## src/rtl/mod_acc3329.sv

```systemverilog
// Modular accumulator for Montgomery multiplier products.
// Sums LEN consecutive terms modulo MOD without ever stalling the input,
// then presents the reduced sum on a valid/ready result register.
//
// Optional feature macro: MOD_ACC_SUB_EN adds the in_sub port; a term with
// in_sub=1 is subtracted (mod MOD) instead of added.
//
// Ports:
//   clk        rising-edge clock
//   rst_n      synchronous active-low reset
//   in_valid   term strobe (upstream done), never back-pressured
//   in_data    term value, any value 0..2^WIDTH-1
//   in_sub     (MOD_ACC_SUB_EN only) subtract this term
//   clear      flush the partial sum; wins over in_valid
//   out_valid  result register holds an unconsumed sum
//   out_ready  consumer accepts the result
//   out_data   sum modulo MOD
//   busy       partial sum in progress (term count not zero)
//   ovf        sticky: a completed sum was dropped
module mod_acc3329 #(
  parameter int unsigned WIDTH = 12,
  parameter int unsigned MOD   = 3329,
  parameter int unsigned LEN   = 4
) (
  input  logic             clk,
  input  logic             rst_n,
  input  logic             in_valid,
  input  logic [WIDTH-1:0] in_data,
`ifdef MOD_ACC_SUB_EN
  input  logic             in_sub,
`endif
  input  logic             clear,
  output logic             out_valid,
  input  logic             out_ready,
  output logic [WIDTH-1:0] out_data,
  output logic             busy,
  output logic             ovf
);

  // Two guard bits cover acc (< MOD) plus a full-range term.
  localparam int unsigned SW    = WIDTH + 2;
  localparam int unsigned CNT_W = (LEN > 1) ? $clog2(LEN) : 1;
  localparam logic [SW-1:0]    MOD_S = SW'(MOD);
  localparam logic [CNT_W-1:0] LAST  = CNT_W'(LEN - 1);

  typedef enum logic [0:0] {
    S_IDLE = 1'b0,
    S_ACC  = 1'b1
  } state_t;

  state_t             r_state, w_state_nxt;
  logic [WIDTH-1:0]   r_acc, w_acc_nxt;
  logic [CNT_W-1:0]   r_cnt, w_cnt_nxt;
  logic               r_out_valid, w_out_valid_nxt;
  logic [WIDTH-1:0]   r_out_data, w_out_data_nxt;
  logic               r_busy, w_busy_nxt;
  logic               r_ovf, w_ovf_nxt;

  logic               w_accept;
  logic               w_last;
  logic               w_complete;
  logic [SW-1:0]      w_sum;
  logic [SW-1:0]      w_s1;
  logic [SW-1:0]      w_s2;
  logic [WIDTH-1:0]   w_add;
  logic [WIDTH-1:0]   w_term;

  // Clear beats any same-cycle term.
  assign w_accept   = in_valid && !clear;
  assign w_last     = (r_cnt == LAST);
  assign w_complete = w_accept && w_last;

  // Addition path: conditional subtract of MOD, twice at most.
  assign w_sum = SW'(r_acc) + SW'(in_data);
  assign w_s1  = (w_sum >= MOD_S) ? (w_sum - MOD_S) : w_sum;
  assign w_s2  = (w_s1 >= MOD_S) ? (w_s1 - MOD_S) : w_s1;
  assign w_add = WIDTH'(w_s2);

`ifdef MOD_ACC_SUB_EN
  // Subtraction path: reduce the term into 0..MOD-1, then wrap a negative difference.
  logic [SW-1:0]    w_din;
  logic [SW-1:0]    w_r1;
  logic [SW-1:0]    w_r2;
  logic [SW-1:0]    w_acc_s;
  logic [WIDTH-1:0] w_sub;

  assign w_din   = SW'(in_data);
  assign w_r1    = (w_din >= MOD_S) ? (w_din - MOD_S) : w_din;
  assign w_r2    = (w_r1 >= MOD_S) ? (w_r1 - MOD_S) : w_r1;
  assign w_acc_s = SW'(r_acc);
  assign w_sub   = WIDTH'((w_acc_s < w_r2) ? (w_acc_s + MOD_S - w_r2) : (w_acc_s - w_r2));
  assign w_term  = in_sub ? w_sub : w_add;
`else
  assign w_term  = w_add;
`endif

  // State, accumulator and result register.
  always_ff @(posedge clk) begin
    if (!rst_n) begin
      r_state     <= S_IDLE;
      r_acc       <= '0;
      r_cnt       <= '0;
      r_out_valid <= 1'b0;
      r_out_data  <= '0;
      r_busy      <= 1'b0;
      r_ovf       <= 1'b0;
    end else begin
      r_state     <= w_state_nxt;
      r_acc       <= w_acc_nxt;
      r_cnt       <= w_cnt_nxt;
      r_out_valid <= w_out_valid_nxt;
      r_out_data  <= w_out_data_nxt;
      r_busy      <= w_busy_nxt;
      r_ovf       <= w_ovf_nxt;
    end
  end

  // Next-state, datapath and result handshake.
  always_comb begin
    w_state_nxt     = r_state;
    w_acc_nxt       = r_acc;
    w_cnt_nxt       = r_cnt;
    w_out_valid_nxt = r_out_valid;
    w_out_data_nxt  = r_out_data;
    w_ovf_nxt       = r_ovf;
    w_busy_nxt      = r_busy;

    case (r_state)
      S_IDLE: begin
        if (w_accept && !w_last) begin
          w_state_nxt = S_ACC;
        end
      end
      S_ACC: begin
        if (clear || w_complete) begin
          w_state_nxt = S_IDLE;
        end
      end
      default: w_state_nxt = S_IDLE;
    endcase

    if (clear) begin
      w_acc_nxt = '0;
      w_cnt_nxt = '0;
    end else if (in_valid) begin
      if (w_last) begin
        w_acc_nxt = '0;
        w_cnt_nxt = '0;
      end else begin
        w_acc_nxt = w_term;
        w_cnt_nxt = r_cnt + CNT_W'(1);
      end
    end

    // A completing sum may replace a result being consumed this same cycle.
    if (w_complete) begin
      if (!r_out_valid || out_ready) begin
        w_out_valid_nxt = 1'b1;
        w_out_data_nxt  = w_term;
      end else begin
        w_ovf_nxt = 1'b1;
      end
    end else if (r_out_valid && out_ready) begin
      w_out_valid_nxt = 1'b0;
    end

    w_busy_nxt = (w_cnt_nxt != '0);
  end

  assign out_valid = r_out_valid;
  assign out_data  = r_out_data;
  assign busy      = r_busy;
  assign ovf       = r_ovf;

endmodule

```

## config.mk

```make
export PLATFORM = ihp-sg13g2
export DESIGN_NAME = mod_acc3329
export DESIGN_NICKNAME = d
export VERILOG_FILES = /design/src/rtl/mod_acc3329.sv
export SDC_FILE = /design/constraint.sdc
export NUM_CORES = 1
export LEC_CHECK = 0
export BUFFER_PORTS_ARGS = -buffer_cell sg13g2_buf_2
export CORE_ASPECT_RATIO = 0.8
export CORE_MARGIN = 25
export CORE_UTILIZATION = 50
export CTS_CLUSTER_DIAMETER = 50
export DETAILED_ROUTE_END_ITERATION = 10
export GPL_ROUTABILITY_DRIVEN = 0
export PLACE_DENSITY_LB_ADDON = 0.25
export REMOVE_ABC_BUFFERS = 1
export SYNTH_ARGS = -nofsm -noshare
export SYNTH_HDL_FRONTEND = slang
export SYNTH_SLANG_ARGS = --single-unit
```

## constraint.sdc

```tcl
create_clock -name clk -period 2.71 [get_ports clk]
set_clock_uncertainty 0.15 [all_clocks]
set_input_delay 0.271 -clock clk [delete_from_list [all_inputs] [get_ports clk]]
set_output_delay 0.271 -clock clk [all_outputs]
set_load 0.01 [all_outputs]
```

==> summary.txt, run 1 <==
Status
  • Status: completed

Synthesis
  • Parity-gate share of the synthesized area counting xor and xnor cells: 7.10%
  • Area fraction in and, or, nand and nor cells after synthesis: 33.3%
  • Post-synth cell types: 32
  • Post-Syn Area: 0.00552 sq mm
  • Synth Instances: 448
  • Syn Area/Cell: 12.3 sq um
  • Fraction of the yosys area taken by sequential cells: 25.7%
  • Multiplexer area fraction after synthesis: 0%
  • Synthesis-stage register bit count: 29
  • Combinational family with the most area after synthesis: simple AND/OR/NAND/NOR gates
  • Cells taking the most area after synthesis: dfrbpq_1 (26%), a21oi_1 (7.7%), o21ai_1 (6.9%)
  • Share of the synthesized area in compound gates (AO/OA/AOI/OAI): 24.7%
  • Cell accounting for the most synthesized area: dfrbpq_1
  • Library cell with the highest instance count after synthesis: nor2_1
  • Area share of the largest cell type after synthesis: 25.7%
  • Number of warning messages in the yosys log: 1
  • Top cell types by occurrence after synthesis: nor2_1 (48), a21oi_1 (47), o21ai_1 (42)
  • Synth Flop Type: dfrbpq_1

Timing
  • Number of setup violations in the final report: 0
  • Final-report max-slew violation count: 0
  • Minimum clock period after layout: 2610 ps
  • Worst-margin pin slew: 341 ps
  • Setup repair after global routing missed its margin: yes
  • Share of the clock period used by the worst path: 96.4%
  • Number of max-fanout violations in the final report: 0
  • Maximum frequency from static timing analysis: 0.383 GHz
  • Worst slew margin relative to its limit: 86.4%
  • Count of endpoints failing hold in the final timing report: 0

Setup path
  • Worst Setup End Kind: flop
  • Endpoint arrival time on the critical path: 2560 ps
  • Path type of the worst setup path: flop to flop
  • Slack of the worst reg-to-reg path: 100 ps
  • FF-to-FF path depth: 19
  • Crit start category: flop
  • Largest driver fanout on the critical path: 7
  • Required time at the endpoint of the critical path: 2650 ps

Route
  • Post-detailed-routing wire length: 13100 um
  • Final ANT Viol Nets: 0
  • Routed len/inst: 21.9 um
  • Mean number of vias per cell: 6.15
  • DRC violation count after routing: 0
  • 1st-iter DRT viols: 235
  • Router iterations before antenna repair: 4
  • Routed via count: 3670

CTS
  • Clock tree from TritonCTS: done
  • Cell at the root of the clock tree: buf_4
  • Clock slew seen by the registers of the worst setup and hold paths: 40 ps
  • Number of clock buffers inserted by TritonCTS: 9
  • Maximum count of clock buffers along a single path: 2
  • Depth of the CTS H-tree: 3
  • Clock Sink Count: 29
  • Clock latency of the later-clocked register in the worst-skew pair: 220 ps

Power and ir drop
  • Power Density: 168 mW/mm^2
  • Max rail drop VDD: 3.35 mV
  • Leakage power: 263 nW

Finish
  • Cell area after layout: 0.00673 sq mm
  • Final nets: 613
  • Post-layout instance count excluding filler cells: 597
  • Utilization after layout: 63.6%
  • Fraction of final layout cells sized beyond drive strength 1: 14.2%
  • Antenna Diode Count: 0
  • Layout area overhead: 21.9%

Placement
  • Count of input and output buffers: 31
  • Instance area after placement: 0.00628 sq mm
  • Number of cells after detailed placement: 562
  • Detailed Place HPWL: 10300 um

Job
  • Number of max-capacitance violations reported: 0

Die
  • Die area: 0.0241 sq mm
  • Starting Density: 52.2%
  • Die outline height: 144 um
  • Floorplan Core Area: 0.0106 sq mm
  • Site row count: 24
  • Boundary pin count: 32
  • TAP cells: 0
  • Die Span X: 167 um

Global route
  • Total global routing overflow: 0
  • GRT Overall Usage: 7.06%
  • Initial antenna violation count: 0
  • First-pass GRT wire length: 20200 um
  • Number of global-route vias before repair: 3429
  • Largest net degree at the start of global routing: 9

Worst hold path
  • Hold Path Stages: 2
  • Hold Crit Class: primary input to flop
-- worst max-delay path: stages (launching register included) --
cell	delay, ps
dfrbpq_2	220
a22oi_1	120
o21ai_1	110
a221oi_1	160
buf_2	150
buf_1	90
or2_1	90
a21oi_2	80
or4_1	230
or2_1	150
a21oi_2	90
or3_1	120
buf_1	70
buf_1	80
a22oi_1	70
nor3_1	120
buf_2	120
nand2_2	70
xnor2_1	120
a21oi_1	80
-- kinds of logic after synthesis --
group / Yosys count
AND/OR/NAND/NOR: 201
other: 1
XOR/XNOR: 27
buffers and inverters: 56
AO/OA/AOI/OAI: 134
flip-flops: 29
-- placed cells by master (no fill, tap or decap), drive strengths merged --
cell      n
xnor2    20
tiehi    29
nor3     11
o21ai    42
a22oi    20
or2      11
dfrbpq   29
xor2      7
nor2b    10
nand3    20
or3      14
a21o     13
a221oi   12
buf     155
nand2    33
nor2     52
nor4      8
and2     17
nand2b    7
nand4     7
nand3b    5
inv      22
a21oi    47
or4       3
and3      3
-- layout make-up --
class	count	area [sq um]
tie cells	29	210
clock buffers	9	131
inverters	19	103
multi-input cells	362	3700
flip-flops and latches	29	1430
fillers	605	3850
repair buffers	146	1140
clock inverters	3	16.3
-- path summary, 6_finish.rpt --
path,startpoint,end
max,r_acc[1],out_data[2]
min,rst_n,ovf
max reg2reg,r_acc[1],out_data[2]
min reg2reg,out_data[5],out_data[5]
-- state kept, by name (all words and copies together) (netlist names) --
name,cells
busy,1
out_data,12
out_valid,1
ovf,1
r_acc,12
r_cnt,2
-- through the flow --
stage / hold WS (ps) / setup TNS [ps] / setup WS (ps) / power, mW
after floorplan: 149 / -371 / -123 / 0.774
after global placement: 145 / -9.49 / -9.49 / 0.868
after detailed placement: 144 / -544 / -112 / 0.877
after CTS: 48.1 / 0 / 22.4 / 1.11
after global routing: 38.3 / -849 / -97.5 / 1.19
final: 59.1 / 0 / 97.1 / 1.13
-- layer usage --
layer   global-route usage, %  up-vias  wire, um
Metal1                      -     1863         -
Metal2                   17.8     1651      6670
Metal3                   11.3      151      5650
Metal4                      0        5       740
Metal5                      0        -        32
-- what timing repair did --
item                                    4_1_cts  5_1_grt
setup buffers                                 2       21
hold buffers                                  0        0
pin swaps                                     4       42
cloned                                        0        0
resized for setup                             2       29
endpoints found under the setup margin        4       24
-- where the power goes --
part	switching [mW]	internal, mW
Sequential	0.00945	0.592
Combinational	0.182	0.118
Clock	0.106	0.124
Total	0.298	0.835
Note: power is estimated with default switching activity, not from simulation.
==> inputs of run 2 (changes only) <==
--- a/config.mk
+++ b/config.mk
@@ -8,11 +8,11 @@
 export BUFFER_PORTS_ARGS = -buffer_cell sg13g2_buf_2
 export CORE_ASPECT_RATIO = 0.8
 export CORE_MARGIN = 25
-export CORE_UTILIZATION = 50
+export CORE_UTILIZATION = 56
 export CTS_CLUSTER_DIAMETER = 50
 export DETAILED_ROUTE_END_ITERATION = 10
 export GPL_ROUTABILITY_DRIVEN = 0
-export PLACE_DENSITY_LB_ADDON = 0.25
+export PLACE_DENSITY = 0.77
 export REMOVE_ABC_BUFFERS = 1
 export SYNTH_ARGS = -nofsm -noshare
 export SYNTH_HDL_FRONTEND = slang
==> run 2 against run 1 <==
Non-clock buffer count fell by 22. Critical path depth shrank 1. Setup slack worse by 98 ps. The run now ends with negative setup slack unresolved. Maximum frequency decreased by 3.6%. Combinational power shrank 2%. Highest routed layer is now Metal4. Global-route usage up 0.35 points. Clock power about the same. Die area down 7.3%. First-iteration DRC count rose by 8.5%.
==> summary.txt, run 2 (synthesis results as in run 1) <==
Status
  • Status: complete, but fails checks
  • Violated checks: negative setup slack

Worst hold path
  • Hold Crit Class: primary input to flop
  • Hold Path Stages: 2
  • Worst-case hold path end point: ovf
  • Hold path start: rst_n

Setup path
  • Combined buffer and inverter count along the critical path: 4
  • Crit start category: flop
  • Endpoint arrival time on the critical path: 2650 ps
  • Largest driver fanout on the critical path: 6
  • Crit-path max cell delay: 230 ps
  • Required time at the endpoint of the critical path: 2650 ps
  • Worst-path cell with the longest stage delay: nor4_2
  • Reg2Reg Launch Point: r_acc[1]
  • Kind of cell adding the most delay to the critical path: compound AO/OA/AOI/OAI gates
  • Path type of the worst setup path: flop to flop
  • Worst Setup End Kind: flop
  • FF-to-FF path depth: 18
  • Ordered list of cells on the worst path: a22oi_1, o21ai_1, a221oi_1, buf_4, buf_8, nor4_1, a221oi_1, nor4_2, a21o_1, a22oi_1, nor2_2, nor2_2, o21ai_1, buf_1, buf_2, a21o_1, nand4_1, a21oi_1
  • Endpoint of the lowest-slack register-to-register path: r_acc[5]
  • Slack of the worst reg-to-reg path: -0.8 ps

Power and ir drop
  • Power Density: 171 mW/mm^2
  • Sw Ratio: 26.2%
  • Part of the total power dissipated in combinational logic: 26.0%
  • Total net switching power: 0.295 mW
  • Cell internal power dissipation: 0.830 mW
  • Part of the total power dissipated in sequential elements: 53.3%
  • Max rail drop VDD: 2.51 mV
  • Leakage power: 216 nW
  • Share of power burned in the clock network: 20.6%

Global route
  • Number of global-route vias before repair: 3414
  • First-pass GRT wire length: 19700 um
  • Largest net degree at the start of global routing: 9
  • GR Layer Usage Metal3: 11.7%
  • GRT Overall Usage: 7.41%
  • Initial antenna violation count: 0
  • Metal2 Resource Use GR: 18.7%
  • Total global routing overflow: 0
  • Most heavily used metal layer in global routing: Metal2
  • Metal4 Resource Use GR: 0%

Die
  • Die area: 0.0223 sq mm
  • Die outline height: 139 um
  • Boundary pin count: 32
  • Floorplan Core Area: 0.00960 sq mm
  • Site row count: 23
  • TAP cells: 0
  • Starting Density: 57.5%
  • Die Span X: 161 um

Placement
  • Count of input and output buffers: 31
  • Number of cells after detailed placement: 550
  • Detailed Place HPWL: 10100 um

CTS
  • Clock tree from TritonCTS: done
  • Hold buffer count at cts: 0
  • Cell at the root of the clock tree: buf_4
  • Clock slew seen by the registers of the worst setup and hold paths: 40 ps
  • Maximum count of clock buffers along a single path: 2
  • Clock Sink Count: 29
  • Number of clock buffers inserted by TritonCTS: 9
  • Depth of the CTS H-tree: 3
  • Clock latency of the later-clocked register in the worst-skew pair: 220 ps

Timing
  • Minimum clock period after layout: 2710 ps
  • Maximum frequency from static timing analysis: 0.369 GHz
  • Number of max-fanout violations in the final report: 0
  • Final-report max-slew violation count: 0
  • Number of setup violations in the final report: 1
  • Setup repair after global routing missed its margin: yes
  • Share of the clock period used by the worst path: 100%
  • Worst slew margin relative to its limit: 86.5%
  • Post-route worst hold slack: 72.4 ps
  • Total negative slack for setup checks: -0.796 ps
  • Worst-margin pin slew: 338 ps
  • Worst setup margin: -0.796 ps
  • Count of endpoints failing hold in the final timing report: 0

Finish
  • Most frequent standard cell in the layout excluding fill and tap cells: buf_1
  • Fraction of final layout cells sized beyond drive strength 1: 13.4%
  • Layout area overhead: 19.1%
  • Post-layout instance count excluding filler cells: 575
  • Utilization after layout: 68.5%
  • Antenna Diode Count: 0
  • Leading cell types in the layout, fill and taps excluded: buf_1 (85), nor2_1 (47), o21ai_1 (42)
  • Final nets: 591

Route
  • DRC violation count after routing: 0
  • Routed length on Metal2: 6700 um
  • Mean number of vias per cell: 6.20
  • Router iterations before antenna repair: 4
  • Metal4 routed WL: 676 um
  • Final ANT Viol Nets: 0
  • Routed via count: 3565
  • Metal3 routed wirelength: 5300 um
  • Routed len/inst: 22.0 um
  • Post-detailed-routing wire length: 12700 um
  • 1st-iter DRT viols: 255

Job
  • Number of max-capacitance violations reported: 0
## run 2: layer usage
| metal | share of wire (%) | vias to the layer above |
|---|---|---|
| Metal4 | 5.3 | 0 |
| Metal5 | 0 | - |
| Metal3 | 42 | 133 |
| Metal1 | - | 1825 |
| Metal2 | 53 | 1607 |
## run 2: what timing repair did
item | in CTS | in global routing
gates resized for setup | 0 | 23
setup endpoints to repair | 0 | 24
setup buffers | 0 | 15
## run 2: area by class of cell
| cell class | count | area [sq um] |
|---|---|---|
| multi-input combinational | 362 | 3680 |
| fill | 519 | 3030 |
| sequential | 29 | 1430 |
| timing repair buffer | 124 | 1010 |
| tie | 29 | 210 |
| clock buffer | 9 | 131 |
| inverter | 19 | 103 |
| clock inverter | 3 | 16.3 |
## run 2: power by group through the flow
stage / clock network (mW) / logic (mW) / registers [mW]
2_1_floorplan: 0 / 0.169 / 0.606
3_3_place_gp: 0 / 0.259 / 0.605
3_5_place_dp: 0 / 0.267 / 0.606
4_1_cts: 0.236 / 0.269 / 0.599
5_1_grt: 0.257 / 0.324 / 0.601
6_report: 0.232 / 0.293 / 0.600
## run 2: worst reg2reg max path, delay by kind of cell, from the launching register on
kind                   cells  stage delay [ps]
DFF                        1              220
buffers and inverters      4              380
and+or+nand+nor            5              750
AOI/OAI and AO/OA          9             1110
## run 2: how the worst max path moves through the flow
stage	depth (start not counted)	to	slack (ps)	startpoint
after global placement	17	out_data[7]	20	in_data[1]
after global routing	16	r_acc[4]	-200	r_acc[1]
after CTS	15	r_acc[4]	20	r_acc[1]
final	18	r_acc[5]	-0.8	r_acc[1]
after floorplan	14	r_acc[5]	-120	r_acc[1]
after detailed placement	16	r_acc[4]	-110	in_data[1]
## run 2: per-stage QoR
stage	area, sq um	total power [mW]	setup WS [ps]
6_report	6570	1.12	-0.796
5_1_grt	6570	1.18	-199
4_1_cts	6360	1.10	16.0
3_5_place_dp	6210	0.873	-106
3_3_place_gp	6210	0.865	16.0
2_1_floorplan	5330	0.774	-123
==> inputs of run 3 (changes only) <==
--- a/config.mk
+++ b/config.mk
@@ -9,6 +9,7 @@
 export CORE_ASPECT_RATIO = 0.8
 export CORE_MARGIN = 25
 export CORE_UTILIZATION = 56
+export CTS_BUF_LIST = sg13g2_buf_16
 export CTS_CLUSTER_DIAMETER = 50
 export DETAILED_ROUTE_END_ITERATION = 10
 export GPL_ROUTABILITY_DRIVEN = 0
==> run 3 against run 2 <==
The flow still finishes with violations (negative setup slack). Clock power rose to 2.8 times the previous value. Maximum frequency down 0.83%. Clock-buffer cell count unchanged. Critical endpoint unchanged. Largest power group is now the clock network.
==> summary.txt, run 3 (synthesis results as in run 1) <==
Power and ir drop
  • Leakage power: 206 nW
  • Max rail drop VDD: 3.18 mV
  • Power Density: 224 mW/mm^2

Status
  • Status: complete, but fails checks
  • Violated checks: negative setup slack

Global route
  • First-pass GRT wire length: 20400 um
  • Largest net degree at the start of global routing: 9
  • Initial antenna violation count: 0
  • GRT Overall Usage: 7.69%
  • Total global routing overflow: 0
  • Number of global-route vias before repair: 3431

Timing
  • Worst setup margin: -23.6 ps
  • Maximum frequency from static timing analysis: 0.366 GHz
  • Number of max-fanout violations in the final report: 0
  • Setup repair after global routing missed its margin: yes
  • Count of endpoints failing hold in the final timing report: 0
  • Minimum clock period after layout: 2730 ps
  • Number of setup violations in the final report: 3
  • Worst slew margin relative to its limit: 86.0%
  • Post-route worst hold slack: 139 ps
  • Final-report max-slew violation count: 0
  • Share of the clock period used by the worst path: 101%
  • Worst-margin pin slew: 352 ps

Job
  • Number of max-capacitance violations reported: 0

Finish
  • Post-layout instance count excluding filler cells: 581
  • Final nets: 597
  • Antenna Diode Count: 0
  • Fraction of final layout cells sized beyond drive strength 1: 14.8%
  • Cell area after layout: 0.00694 sq mm
  • Utilization after layout: 72.3%
  • Layout area overhead: 25.7%
  • Most frequent standard cell in the layout excluding fill and tap cells: buf_1
  • Leading cell types in the layout, fill and taps excluded: buf_1 (87), nor2_1 (43), o21ai_1 (42)

Setup path
  • Path type of the worst setup path: flop to flop
  • Ordered list of cells on the worst path: a22oi_1, buf_1, nor2_2, a221oi_1, buf_4, xnor2_1, a221oi_1, nor4_2, a21o_1, a22oi_1, nor2_2, nor2_2, o21ai_1, buf_1, buf_2, a21o_1, nand4_1, a21oi_1
  • Worst Setup End Kind: flop
  • Crit start category: flop
  • Endpoint arrival time on the critical path: 2610 ps
  • Worst-path cell with the longest stage delay: nor4_2
  • Most frequent cell on the critical path: nor2_2
  • Largest driver fanout on the critical path: 6
  • Required time at the endpoint of the critical path: 2590 ps
  • Crit-path max cell delay: 240 ps

Placement
  • Detailed Place HPWL: 10100 um
  • Instance area after placement: 0.00621 sq mm
  • Count of input and output buffers: 31
  • Number of cells after detailed placement: 550

Route
  • Routed len/inst: 23.3 um
  • DRC violation count after routing: 0
  • Mean number of vias per cell: 6.34
  • 1st-iter DRT viols: 289
  • Router iterations before antenna repair: 5
  • Final ANT Viol Nets: 0
  • Routed via count: 3683
  • Post-detailed-routing wire length: 13500 um

CTS
  • Depth of the CTS H-tree: 3
  • Clock tree from TritonCTS: done
  • Cell at the root of the clock tree: buf_16
  • Clock latency of the later-clocked register in the worst-skew pair: 160 ps
  • Number of clock buffers inserted by TritonCTS: 9
  • Maximum count of clock buffers along a single path: 2
  • Clock Sink Count: 29
  • Clock slew seen by the registers of the worst setup and hold paths: 20 ps

Die
  • Site row count: 23
  • Floorplan Core Area: 0.00960 sq mm
  • Die Span X: 161 um
  • Boundary pin count: 32
  • Starting Density: 57.5%
  • Die area: 0.0223 sq mm
  • TAP cells: 0
  • Die outline height: 139 um

Worst hold path
  • Hold Crit Class: primary input to flop
[run 3: worst paths after layout]
| kind | end | cells after the start | slack (ps) | from |
|---|---|---|---|---|
| hold reg to reg | out_data[4] | 2 | 170 | out_data[4] |
| setup reg to reg | r_acc[5] | 18 | -20 | r_acc[1] |
| setup / recovery | r_acc[5] | 18 | -20 | r_acc[1] |
| hold / removal | ovf | 2 | 140 | rst_n |
[run 3: cell type report]
type	instances	area, sq um
multi-input combinational	362	3700
tie	29	210
inverter	19	103
fill	482	2660
clock inverter	3	16.3
sequential	29	1430
timing repair buffer	130	1070
clock buffer	9	408
[run 3: report_power, final]
part | switching [mW] | internal [mW]
logic | 0.185 | 0.118
registers | 0.00862 | 0.594
clock network | 0.167 | 0.484
[run 3: timing repair]
item | in CTS | in global routing
endpoints found under the setup margin | 0 | 24
hold buffers | 0 | 0
gates resized for setup | 0 | 33
setup buffers | 0 | 20
[run 3: worst max-delay path: cells and delay by family (launching register included)]
family	cells	cell delay [ps]
AO/OA/AOI/OAI	8	1080
AND/OR/NAND/NOR	5	600
buffers and inverters	4	460
flip-flops	1	200
XOR/XNOR	1	110
[run 3: routing by layer]
layer	global-route usage [%]	wire, um	up-vias
Metal1	-	-	1832
Metal2	20.0	6950	1663
Metal3	11.7	5440	186
Metal4	0	1090	2
Metal5	0	30	-
[run 3: metrics by stage]
step,power [mW],setup WS (ps),TNS [ps]
after floorplan,0.774,-123,-371
after global placement,0.865,16.0,0
after detailed placement,0.873,-106,-526
after CTS,1.53,22.2,0
after global routing,1.61,-185,-2130
final,1.56,-23.6,-36.0
